<file path="config.mk">
export PLATFORM = asap7
export DESIGN_NAME = byte_word_packer
export DESIGN_NICKNAME = d
export VERILOG_FILES = /design/src/rtl/byte_word_packer.sv
export SDC_FILE = /design/constraint.sdc
export NUM_CORES = 1
export LEC_CHECK = 0
export BUFFER_PORTS_ARGS = -buffer_cell BUFx4_ASAP7_75t_R
export CORE_ASPECT_RATIO = 1.25
export CORE_MARGIN = 2.5
export CORE_UTILIZATION = 62
export CORNER = BC
export DETAILED_ROUTE_END_ITERATION = 8
export PLACE_DENSITY = 0.85
export SYNTH_ARGS = -nofsm -noshare
export SYNTH_HDL_FRONTEND = slang
export SYNTH_SLANG_ARGS = --single-unit
</file>
<file path="constraint.sdc">
# times in ps, capacitances in fF
create_clock -name clk -period 330 [get_ports clk]
set_input_delay 16.5 -clock clk [delete_from_list [all_inputs] [get_ports clk]]
set_output_delay 16.5 -clock clk [all_outputs]
set_load 3 [all_outputs]
</file>
<file path="src/rtl/byte_word_packer.sv">
`timescale 1ns/1ps
// Streaming byte-to-word packer: gathers 8-bit bytes into 32-bit words with a lane keep mask.
// A byte flagged last closes a partial word; lane order is chosen by BIG_ENDIAN.
module byte_word_packer #(
  parameter bit BIG_ENDIAN = 1'b1
) (
  input  logic        clk,
  input  logic        areset_n,
  input  logic        in_valid,
  output logic        in_ready,
  input  logic [7:0]  in_data,
  input  logic        in_last,
  output logic        out_valid,
  input  logic        out_ready,
  output logic [31:0] out_data,
  output logic [3:0]  out_keep,
  output logic        out_last
);

  logic [1:0]  cnt_q, cnt_d;
  logic [31:0] acc_q, acc_d;
  logic [3:0]  kacc_q, kacc_d;
  logic [31:0] out_data_q, out_data_d;
  logic [3:0]  out_keep_q, out_keep_d;
  logic        out_last_q, out_last_d;
  logic        out_valid_q, out_valid_d;

  logic        in_ready_s;
  logic        in_fire_s;
  logic        out_fire_s;
  logic        complete_s;
  logic [1:0]  lane_s;
  logic [31:0] byte_word_s;
  logic [3:0]  byte_keep_s;

  // Physical lane for the k-th byte of a word.
  function automatic logic [1:0] lane_of(input logic [1:0] idx);
    if (BIG_ENDIAN) begin
      lane_of = 2'd3 - idx;
    end else begin
      lane_of = idx;
    end
  endfunction

  function automatic logic [31:0] place_byte(input logic [7:0] b, input logic [1:0] lane);
    logic [31:0] w;
    w = 32'd0;
    case (lane)
      2'd0:    w[7:0]   = b;
      2'd1:    w[15:8]  = b;
      2'd2:    w[23:16] = b;
      2'd3:    w[31:24] = b;
      default: w        = 32'd0;
    endcase
    return w;
  endfunction

  function automatic logic [3:0] lane_bit(input logic [1:0] lane);
    logic [3:0] k;
    case (lane)
      2'd0:    k = 4'b0001;
      2'd1:    k = 4'b0010;
      2'd2:    k = 4'b0100;
      2'd3:    k = 4'b1000;
      default: k = 4'b0000;
    endcase
    return k;
  endfunction

  // Handshake decode and next-state computation for accumulator and output register.
  always_comb begin
    in_ready_s  = !out_valid_q || out_ready;
    in_fire_s   = in_valid && in_ready_s;
    out_fire_s  = out_valid_q && out_ready;
    complete_s  = (cnt_q == 2'd3) || in_last;
    lane_s      = lane_of(cnt_q);
    byte_word_s = place_byte(in_data, lane_s);
    byte_keep_s = lane_bit(lane_s);

    cnt_d       = cnt_q;
    acc_d       = acc_q;
    kacc_d      = kacc_q;
    out_data_d  = out_data_q;
    out_keep_d  = out_keep_q;
    out_last_d  = out_last_q;
    out_valid_d = out_valid_q && !out_fire_s;

    if (in_fire_s && complete_s) begin
      // acc only ever holds filled lanes, so unused lanes are already zero.
      out_data_d  = acc_q | byte_word_s;
      out_keep_d  = kacc_q | byte_keep_s;
      out_last_d  = in_last;
      out_valid_d = 1'b1;
      acc_d       = 32'd0;
      kacc_d      = 4'd0;
      cnt_d       = 2'd0;
    end else if (in_fire_s) begin
      acc_d  = acc_q | byte_word_s;
      kacc_d = kacc_q | byte_keep_s;
      cnt_d  = cnt_q + 2'd1;
    end else begin
      cnt_d  = cnt_q;
      acc_d  = acc_q;
      kacc_d = kacc_q;
    end
  end

  // State and output registers.
  always_ff @(posedge clk or negedge areset_n) begin
    if (!areset_n) begin
      cnt_q       <= 2'd0;
      acc_q       <= 32'd0;
      kacc_q      <= 4'd0;
      out_data_q  <= 32'd0;
      out_keep_q  <= 4'd0;
      out_last_q  <= 1'b0;
      out_valid_q <= 1'b0;
    end else begin
      cnt_q       <= cnt_d;
      acc_q       <= acc_d;
      kacc_q      <= kacc_d;
      out_data_q  <= out_data_d;
      out_keep_q  <= out_keep_d;
      out_last_q  <= out_last_d;
      out_valid_q <= out_valid_d;
    end
  end

  assign in_ready  = in_ready_s;
  assign out_valid = out_valid_q;
  assign out_data  = out_data_q;
  assign out_keep  = out_keep_q;
  assign out_last  = out_last_q;

endmodule

</file>
## Word level (Yosys, flattened, before mapping)

Cells that the tools add are included.
W data, S select, Z words.

| operators by class | value |
|---|---|
| eq/ne operators | 4 |
| reductions and logical operators | 10 |
| mux-type cells | 12 |
| bitwise operators | 2 |
| $add $sub $neg | 2 |

Operator list:

| kind | count |
|---|---|
| $mux W32 | 2 |
| $mux W8 | 4 |
| $or A32 B32 Y32 | 1 |
| $pmux W4 S4 | 1 |
| $mux W4 | 2 |
| $eq A2 B2 Y1 const B | 3 |
| $logic_and A1 B1 Y1 | 4 |
| $mux W2 | 2 |
| $or A4 B4 Y4 | 1 |
| $add A2 B1 Y2 const B | 1 |
| $eq A2 B1 Y1 const B | 1 |
| $logic_not A1 Y1 | 2 |
| $logic_not A2 Y1 | 1 |
| $logic_or A1 B1 Y1 | 2 |
| $reduce_bool A2 Y1 | 1 |
| $sub A2 B2 Y2 const A | 1 |
| $mux W1 | 1 |

| storage, ports and cells | value |
|---|---|
| output and inout bits | 39 |
| flip-flop bits (word level) | 76 |
| logic and storage cells | 37 |
| input port bits | 13 |

## Longest topological paths before layout

Gate-level depths: netlist of run 1.

| logic depth | value |
|---|---|
| depth in word-level cells | 6 |
| mapped depth | 6 |
| gate-level depth less buffers | 4 |

## Worst setup path after synthesis of run 1

OpenSTA, ideal clock, no wires.

| path | value |
|---|---|
| path kind | register -> register |
| from | register out_valid_q, in the netlist out_valid |
| to | register out_data_q[10], in the netlist out_data[10] |
| data arrival time | 148.5 ps |
| clock period less this slack | 163.7 ps |
| path buffers | 2 |
| stages on the path, launching flop included | 7 |
| setup slack | 166.3 ps |
| cells stage by stage | DFFASRHQNx1 -> OA21x2 -> BUFx4f -> OA21x2 -> BUFx3 -> OA211x2 -> AOI21x1 |

| on the way | value |
|---|---|
| word-level cells in the longest chain between the ends | 4 |

RTL lines:

| element | RTL line | RTL |
|---|---|---|
| start: declaration | 26 | `logic out_valid_q, out_valid_d;` |
| start signal: assignment | 125 | `out_valid_q <= out_valid_d;` |
| $logic_not A1 Y1 | 72 | `in_ready_s = !out_valid_q \|\| out_ready;` |
| $logic_or A1 B1 Y1 | 72 |  |
| $logic_and A1 B1 Y1 | 73 | `in_fire_s = in_valid && in_ready_s;` |
| $logic_and A1 B1 Y1 | 88 | `if (in_fire_s && complete_s) begin` |
| end signal: assignment | 122 | `out_data_q <= out_data_d;` |
| end: declaration | 23 | `logic [31:0] out_data_q, out_data_d;` |

No other way between the ends.
A chain may end at the register's enable or synchronous reset.

## Worst setup path in the final report of run 1

| path | value |
|---|---|
| from | register cnt_q[0] |
| to | register out_data_q[31], in the netlist out_data[31] |

| on the way | value |
|---|---|
| word-level cells in the longest chain between the ends | 4 |
| elaborated cells on any way between the ends | 7 |
| those cells by class | 1 x add/sub; 2 x eq/ne; 1 x mux; 1 x bitwise; 2 x reduce/logical |

RTL lines:

| element | RTL line | RTL |
|---|---|---|
| start: declaration | 20 | `logic [1:0] cnt_q, cnt_d;` |
| start signal: assignment | 119 | `cnt_q <= cnt_d;` |
| $sub A2 B2 Y2 | 39 | `lane_of = 2'd3 - idx;` |
| $eq A2 B2 Y1 | 48 | `case (lane)` |
| $mux W8 | 48 |  |
| $or A32 B32 Y32 | 90 | `out_data_d = acc_q \| byte_word_s;` |

Parallel ways exist; a longest one is shown, timed or not.

==> results of run 1 <==
==> registers in the layout, indices dropped and copies added (netlist names) <==
register / cells
kacc_q: 4
out_valid: 1
out_keep: 4
out_last: 1
cnt_q: 2
out_data: 32
acc_q: 32
==> routing by layer <==
| layer | part of all wire, % | wire (um) | global-route usage (%) |
|---|---|---|---|
| M2 | 32 | 299 | 12.45 |
| M3 | 52 | 486 | 12.39 |
| M4 | 13 | 118 | 2.699 |
| M5 | 3.0 | 28 | 2.115 |
| M6 | 0 | 0 | 0 |
| M7 | 0 | 0 | 0 |
==> how the worst max path moves through the flow <==
| stage | start | end | slack [ps] | depth (start not counted) |
|---|---|---|---|---|
| 2_1_floorplan | out_valid | out_data[10] | 166 | 6 |
| 3_3_place_gp | cnt_q[0] | out_data[22] | 112 | 5 |
| 3_5_place_dp | cnt_q[0] | out_data[28] | 109 | 5 |
| 4_1_cts | cnt_q[0] | out_data[31] | 104 | 5 |
| 5_1_grt | cnt_q[0] | out_data[31] | 93 | 5 |
| 6_report | cnt_q[0] | out_data[31] | 95 | 5 |
==> layout make-up <==
type / instances / area (um2)
tie cells: 76 / 3.324
fillers: 330 / 13.87
repair buffers: 72 / 6.794
multi-input cells: 151 / 16.05
clock inverters: 3 / 0.2624
clock buffers: 12 / 1.079
well taps: 70 / 2.041
inverters: 52 / 2.274
flip-flops and latches: 76 / 28.81
==> where the power goes <==
part	internal (mW)	switching (mW)
logic	0.177	0.192
registers	0.415	0.0719
clock network	0.0735	0.121
total	0.666	0.385
==> cells by family after synthesis <==
family                 after synthesis  share of synthesized area (%)
AO/OA/AOI/OAI                      101                          23.94
buffers and inverters               69                          7.840
flip-flops                          76                          59.13
other                                1                        0.08977
AND/OR/NAND/NOR                     50                          9.007
==> through the flow <==
step	instances	hold slack (ps)	setup WS [ps]
2_1_floorplan	372	-0.4035	166.3
3_3_place_gp	480	38.40	111.7
3_5_place_dp	480	39.04	109.0
4_1_cts	509	1.606	104.3
5_1_grt	512	0.07983	93.19
6_report	512	2.456	95.05
==> worst reg2reg max path, stage delays in order, from the launching register on <==
cell,delay (ps)
DFFASRHQNx1,63
NOR2x1,18
OA21x2,34
BUFx3,39
OA211x2,56
AOI21x1,10
==> placed cells by master, fill, tap and decap left out, types with 3 or more instances in the layout <==
cell | Yosys | final
AND3x1 | 4 | 4
INVx1 | 52 | 52
AND2x2 | 3 | 3
BUFx3 | 4 | 4
TIEHIx1 | 1 | 76
OA211x2 | 32 | 32
AOI21x1 | 59 | 59
NAND2x1 | 28 | 28
OA21x2 | 6 | 6
BUFx2 | 8 | 27
BUFx4 | 0 | 51
DFFASRHQNx1 | 76 | 76
NOR2x1 | 10 | 10
==> Yosys cell counts, types with 3 or more instances <==
library cell / count
AND2x2: 3
AND3x1: 4
AOI21x1: 59
BUFx2: 8
BUFx3: 4
BUFx4f: 4
DFFASRHQNx1: 76
INVx1: 52
NAND2x1: 28
NOR2x1: 10
OA211x2: 32
OA21x2: 6
==> metrics.txt, run 1 <==
Core Area=74.50 um2; Total Power=1.051 mW; CP Capture Type=flip-flop; Util after Layout=81.39%; Post-Syn Area per Cell=0.1641 um2; GRT overflow=0; placed inst area=58.06 um2; clk slew on worst S/H paths=27 ps; DR vias/cell=6.287; via count of the first global-routing pass=2931; Worst-Margin Slew=154.4 ps; Post-DP HPWL=689.3 um; YS warnings=1; Primary FF master, synth=DFFASRHQNx1; post-CTS setup buffers=0; global-route wire length before repair=1.507 mm; Post-synth ARST share=100.0%; first-pass detailed-route iteration total=3; worst min-delay path category=in2reg; Cell variety after synth=20; Max VDD drop=0.003933 V; cells on worst reg2reg path=5; Period Utilization, post-route=71.20%; Hold Violations, Final=0; initial DRC count=133; pin count of the biggest net entering global routing=77; Avg WL per Cell=1.822 um; Starting Density=65.40%; Area contributors post-synth=DFFASRHQNx1, AOI21x1, OA211x2; vias=3219; area grow syn2layout=24.45%; CP Max Fanout=31; Synth top area share=59.13%; post-synthesis register bit count=76; worst hold path cell count=4; die area=192.8 um2; Syn Inst Count=297; CTS sink cnt=76; Synth area leader=DFFASRHQNx1; fin area=60.64 um2; register-to-register setup slack=95 ps; Remaining DRCs=0; Hold-fix buffers, CTS=14; Root Buffer=BUFx2; # IOs=52; CTS tree=done; Slew HR=51.76%; DRT antenna net count=0; Slew Viols, Final=0; total CTS buffers=9; layout cell share with drive strength beyond 1=29.41%; CP Launch Type=flip-flop; crit path time final=235.0 ps; Worst R2R Start=cnt_q[0]; H-tree levels=3; CP top delay family=compound AO/OA/AOI/OAI gates; Worst Path Required=362 ps; CP Buf/Inv Count=1; power density over the cells=17330 nW/um2; Cell Area, Synth=48.73 um2; RSZ-0062 raised after global routing=no; CP cell instances=NOR2x1, OA21x2, BUFx3, OA211x2, AOI21x1; worst reg2reg path endpoint=out_data[31]; final RePlAce weighted congestion=0.5610; CP Class=reg2reg; Min-Delay Endpoint=acc_q[16]; Arr. time, crit path=267 ps; Clock Latency Late Sink=47 ps; n_diodes=0; post_cts resized=0; Final Setup Violations=0; min-delay src=in_data[0]; Final nets=451; CP peak stage delay=63 ps; Peak Freq=4256 MHz; max_cap viols=0; Die Width=12.93 um; Clock Path Buffers=2; CP max stage cell=DFFASRHQNx1; FP Rows=35; Total GRT Usage=6.072%; outcome=completed; die span in y=14.91 um; sequential element share of the synthesized area=59.13%; number of port buffers=51; Final Skew=3.942 ps; setup TNS=0 ps; LEAKAGE=25.46 nW; Detailed Route WL=933 um
Power figures use the tool's default switching activity.
==> run 2, diff against run 1 <==
--- a/config.mk
+++ b/config.mk
@@ -8,10 +8,10 @@
 export BUFFER_PORTS_ARGS = -buffer_cell BUFx4_ASAP7_75t_R
 export CORE_ASPECT_RATIO = 1.25
 export CORE_MARGIN = 2.5
-export CORE_UTILIZATION = 62
+export CORE_UTILIZATION = 52
 export CORNER = BC
 export DETAILED_ROUTE_END_ITERATION = 8
-export PLACE_DENSITY = 0.85
+export PLACE_DENSITY = 0.77
 export SYNTH_ARGS = -nofsm -noshare
 export SYNTH_HDL_FRONTEND = slang
 export SYNTH_SLANG_ARGS = --single-unit
==> constraint.sdc (replaced) <==
# times in ps, capacitances in fF
create_clock -name clk -period 205 [get_ports clk]
set_input_delay 10.25 -clock clk [delete_from_list [all_inputs] [get_ports clk]]
set_output_delay 10.25 -clock clk [all_outputs]
set_load 3 [all_outputs]
==> metrics.txt, run 2 (same netlist as run 1, synthesis figures left out) <==
pin count of the biggest net entering global routing=77; die span in y=15.82 um; Slew Viols, Final=0; Post-DP HPWL=701.8 um; total CTS buffers=9; CP Max Fanout=17; vias=3265; Total Power=1.648 mW; DR vias/cell=6.149; initial DRC count=122; power density over the cells=26680 nW/um2; # IOs=52; first-pass detailed-route iteration total=2; CP Capture Type=flip-flop; Max VDD drop=0.008145 V; final RePlAce weighted congestion=0.5521; Core Area=90.41 um2; outcome=completed; layout cell share with drive strength beyond 1=31.13%; Hold Violations, Final=0; most frequent cells in the layout=DFFASRHQNx1, TIEHIx1, AOI21x1; CP Launch Type=flip-flop; RSZ-0062 raised after global routing=no; n_diodes=0; Worst Path Required=236 ps; Root Buffer=BUFx2; Clock Path Buffers=2; Slew HR=54.45%; FP Rows=39; post-CTS setup buffers=0; CP endpoint=out_data[18]; Worst setup startpoint=cnt_q[0]; Detailed Route WL=992 um; Final nets=464; Die Width=13.66 um; cells on worst reg2reg path=5; CTS sink cnt=76; register-to-register setup slack=15 ps; Final Skew=4.269 ps; Starting Density=53.89%; Peak Freq=5273 MHz; LEAKAGE=26.15 nW; H-tree levels=3; Avg WL per Cell=1.868 um; clk slew on worst S/H paths=25 ps; CP Class=reg2reg; crit path time final=189.7 ps; Worst R2R Start=cnt_q[0]; setup TNS=0 ps; die area=216.1 um2; GRT overflow=0; max_cap viols=0; CTS tree=done; Remaining DRCs=0; number of port buffers=51; Total GRT Usage=5.780%; global-route wire length before repair=1.589 mm; area grow syn2layout=26.75%; Period Utilization, post-route=92.52%; Worst-Margin Slew=145.8 ps; Arr. time, crit path=221 ps; worst min-delay path category=in2async; via count of the first global-routing pass=3111; DRT antenna net count=0; Clock Latency Late Sink=46 ps; worst reg2reg path endpoint=out_data[18]; Final Setup Violations=0
## run 2: cell count changes in the layout (fill, tap and decap cells not counted)
cell    change
BUFx2      +13
BUFx3       -2
INVx3       -1
BUFx6f      +5
INVx4       -1
BUFx8       -2
INVx5       -1
## run 2: stage by stage
stage	cell area, um2	worst slack [ps]	hold slack (ps)	utilization, %	instances
detailed placement	58.84	23.70	35.09	65.09	491
finish	61.76	15.34	4.142	68.31	531
global placement	58.84	26.04	34.72	65.09	491
floorplan	52.01	41.28	-6.654	-	372
global route	61.76	12.34	2.062	68.31	531
CTS	61.69	19.40	0.3258	68.23	530
## run 2: layout make-up
class | instances | area [um2]
tie | 76 | 3.324
timing repair buffer | 85 | 8.077
multi-input combinational | 151 | 16.05
fill | 457 | 28.65
sequential | 76 | 28.81
inverter | 52 | 2.274
clock buffer | 13 | 0.9477
tap | 78 | 2.274
## run 2: how the worst min path moves through the flow
stage	from	to	slack [ps]	depth (start not counted)
2_1_floorplan	areset_n	acc_q[0]	-7	0
3_3_place_gp	in_valid	out_last	35	2
3_5_place_dp	in_valid	out_last	35	2
4_1_cts	areset_n	out_data[29]	0.3	2
5_1_grt	areset_n	out_data[13]	2	3
6_report	areset_n	out_data[29]	4	3
## run 2: critical path, cell delays in order (launching register included)
cell	delay [ps]
DFFASRHQNx1	63
NOR2x1	17
OA21x2	27
BUFx6f	20
OA211x2	32
AOI21x1	10
## run 2: metal layers
layer | up-vias | global-route usage, % | routed length [um] | share of wire, %
M7 | - | 0 | 0 | 0
M6 | 0 | 0 | 0 | 0
M5 | 0 | 2.162 | 39 | 3.9
M4 | 35 | 2.449 | 102 | 10
M3 | 184 | 12.21 | 515 | 52
M2 | 1850 | 11.33 | 334 | 34
M1 | 1196 | - | - | -
## run 2: report_power, final
part | total [mW] | switching (mW) | internal [mW]
Combinational | 0.609 | 0.315 | 0.293
Sequential | 0.784 | 0.116 | 0.668
Clock | 0.255 | 0.171 | 0.0831
## run 2: what timing repair did
item,in CTS,in global routing
setup endpoints to repair,0,0
gates resized for setup,0,0
endpoints found under the hold margin,104,5
hold buffers,26,1
==> run 3, diff against run 2 <==
--- a/config.mk
+++ b/config.mk
@@ -5,13 +5,14 @@
 export SDC_FILE = /design/constraint.sdc
 export NUM_CORES = 1
 export LEC_CHECK = 0
+export ABC_CLOCK_PERIOD_IN_PS = 205
 export BUFFER_PORTS_ARGS = -buffer_cell BUFx4_ASAP7_75t_R
 export CORE_ASPECT_RATIO = 1.25
 export CORE_MARGIN = 2.5
 export CORE_UTILIZATION = 52
 export CORNER = BC
 export DETAILED_ROUTE_END_ITERATION = 8
-export PLACE_DENSITY = 0.77
+export PLACE_DENSITY = 0.78
 export SYNTH_ARGS = -nofsm -noshare
 export SYNTH_HDL_FRONTEND = slang
 export SYNTH_SLANG_ARGS = --single-unit
==> metrics.txt, run 3 (same netlist as run 1, synthesis figures left out) <==
CP max stage cell=DFFASRHQNx1; Hold Violations, Final=0; cells on worst reg2reg path=5; setup TNS=0 ps; Total GRT Usage=5.593%; CTS sink cnt=76; via count of the first global-routing pass=2978; final RePlAce weighted congestion=0.5502; post_cts resized=0; CP Capture Type=flip-flop; Total Power=1.705 mW; crit path time final=187.5 ps; layout cell share with drive strength beyond 1=31.43%; CP Class=reg2reg; CP peak stage delay=59 ps; LEAKAGE=26.45 nW; global-route wire length before repair=1.540 mm; M3 Use GR=11.98%; Core Area=90.41 um2; M2 usage=11.11%; Starting Density=53.89%; Die Width=13.66 um; initial DRC count=114; worst reg2reg path endpoint=out_data[10]; worst min-delay path category=in2async; Worst Path Required=237 ps; clk slew on worst S/H paths=24 ps; Final Setup Violations=0; CTS tree=done; Util after Layout=68.70%; Avg WL per Cell=1.795 um; GRT Max-Usage Layer=M3; Worst-Margin Slew=150.0 ps; placed inst area=58.79 um2; Slew Viols, Final=0; area grow syn2layout=27.47%; RSZ-0062 raised after global routing=no; Slew HR=53.12%; die span in y=15.82 um; Peak Freq=5333 MHz; die area=216.1 um2; most frequent cells in the layout=DFFASRHQNx1, TIEHIx1, AOI21x1; first-pass detailed-route iteration total=4; Fin Hold WS=1.000 ps; Remaining DRCs=0; M4 Usage GRT=2.430%; Period Utilization, post-route=91.47%; Detailed Route WL=957 um; number of port buffers=51; Root Buffer=BUFx2; n_diodes=0; Worst R2R Start=cnt_q[1]; CP cell instances=NOR2x1, OA21x2, BUFx6f, OA211x2, AOI21x1; pin count of the biggest net entering global routing=73; GRT overflow=0; total CTS buffers=9; Post-DP HPWL=698.1 um; Max VDD drop=0.007378 V; Hold-fix buffers, CTS=27; Final Skew=3.560 ps; Final nets=464; # IOs=52; fin area=62.11 um2; fillcell total=478; register-to-register setup slack=17 ps; DRT antenna net count=0; vias=3203; power density over the cells=27460 nW/um2; Clock Latency Late Sink=46 ps; FP Rows=39; post-CTS setup buffers=0; max_cap viols=0; CP Launch Type=flip-flop; Clock Path Buffers=2; DR vias/cell=6.009; Arr. time, crit path=220 ps; outcome=completed; H-tree levels=3; CP Max Fanout=22
run 3: final cells by class:
cell class              instances  area [um2]  area share, %
clock buffers                  14       1.283          2.066
well taps                      78       2.274          3.662
flip-flops and latches         76       28.81          46.39
tie cells                      76       3.324          5.352
inverters                      52       2.274          3.662
repair buffers                 85       8.019          12.91
clock inverters                 1     0.07290         0.1174
multi-input cells             151       16.05          25.85
run 3: layer usage:
layer	share of wire [%]	wire length [um]
M4	10	100
M3	53	509
M6	0	0
M7	0	0
M5	3.8	36
M2	32	310
run 3: worst max path at each step:
stage / start / to / slack (ps) / cells past startpoint
final: cnt_q[1] / out_data[10] / 17 / 5
after detailed placement: cnt_q[1] / out_data[10] / 25 / 5
after CTS: cnt_q[1] / out_data[10] / 21 / 5
after floorplan: out_valid / out_data[10] / 41 / 6
after global placement: cnt_q[1] / out_data[8] / 28 / 5
after global routing: cnt_q[1] / out_data[2] / 13 / 5
run 3: power by group:
part           internal [mW]  total (mW)  switching, mW
clock network          0.134       0.315          0.180
logic                  0.294       0.609          0.316
registers              0.668       0.781          0.113
total                   1.10        1.71          0.609
run 3: worst max-delay path, delay by kind of cell, from the launching register on:
family | cells | cell delay, ps
flip-flops | 1 | 59
AO/OA/AOI/OAI | 3 | 69
buffers and inverters | 1 | 22
AND/OR/NAND/NOR | 1 | 19
run 3: through the flow:
step | setup WS [ps] | instances
finish | 17.49 | 533
global route | 13.20 | 533
floorplan | 41.28 | 372
global placement | 27.88 | 491
detailed placement | 24.78 | 491
CTS | 20.90 | 533
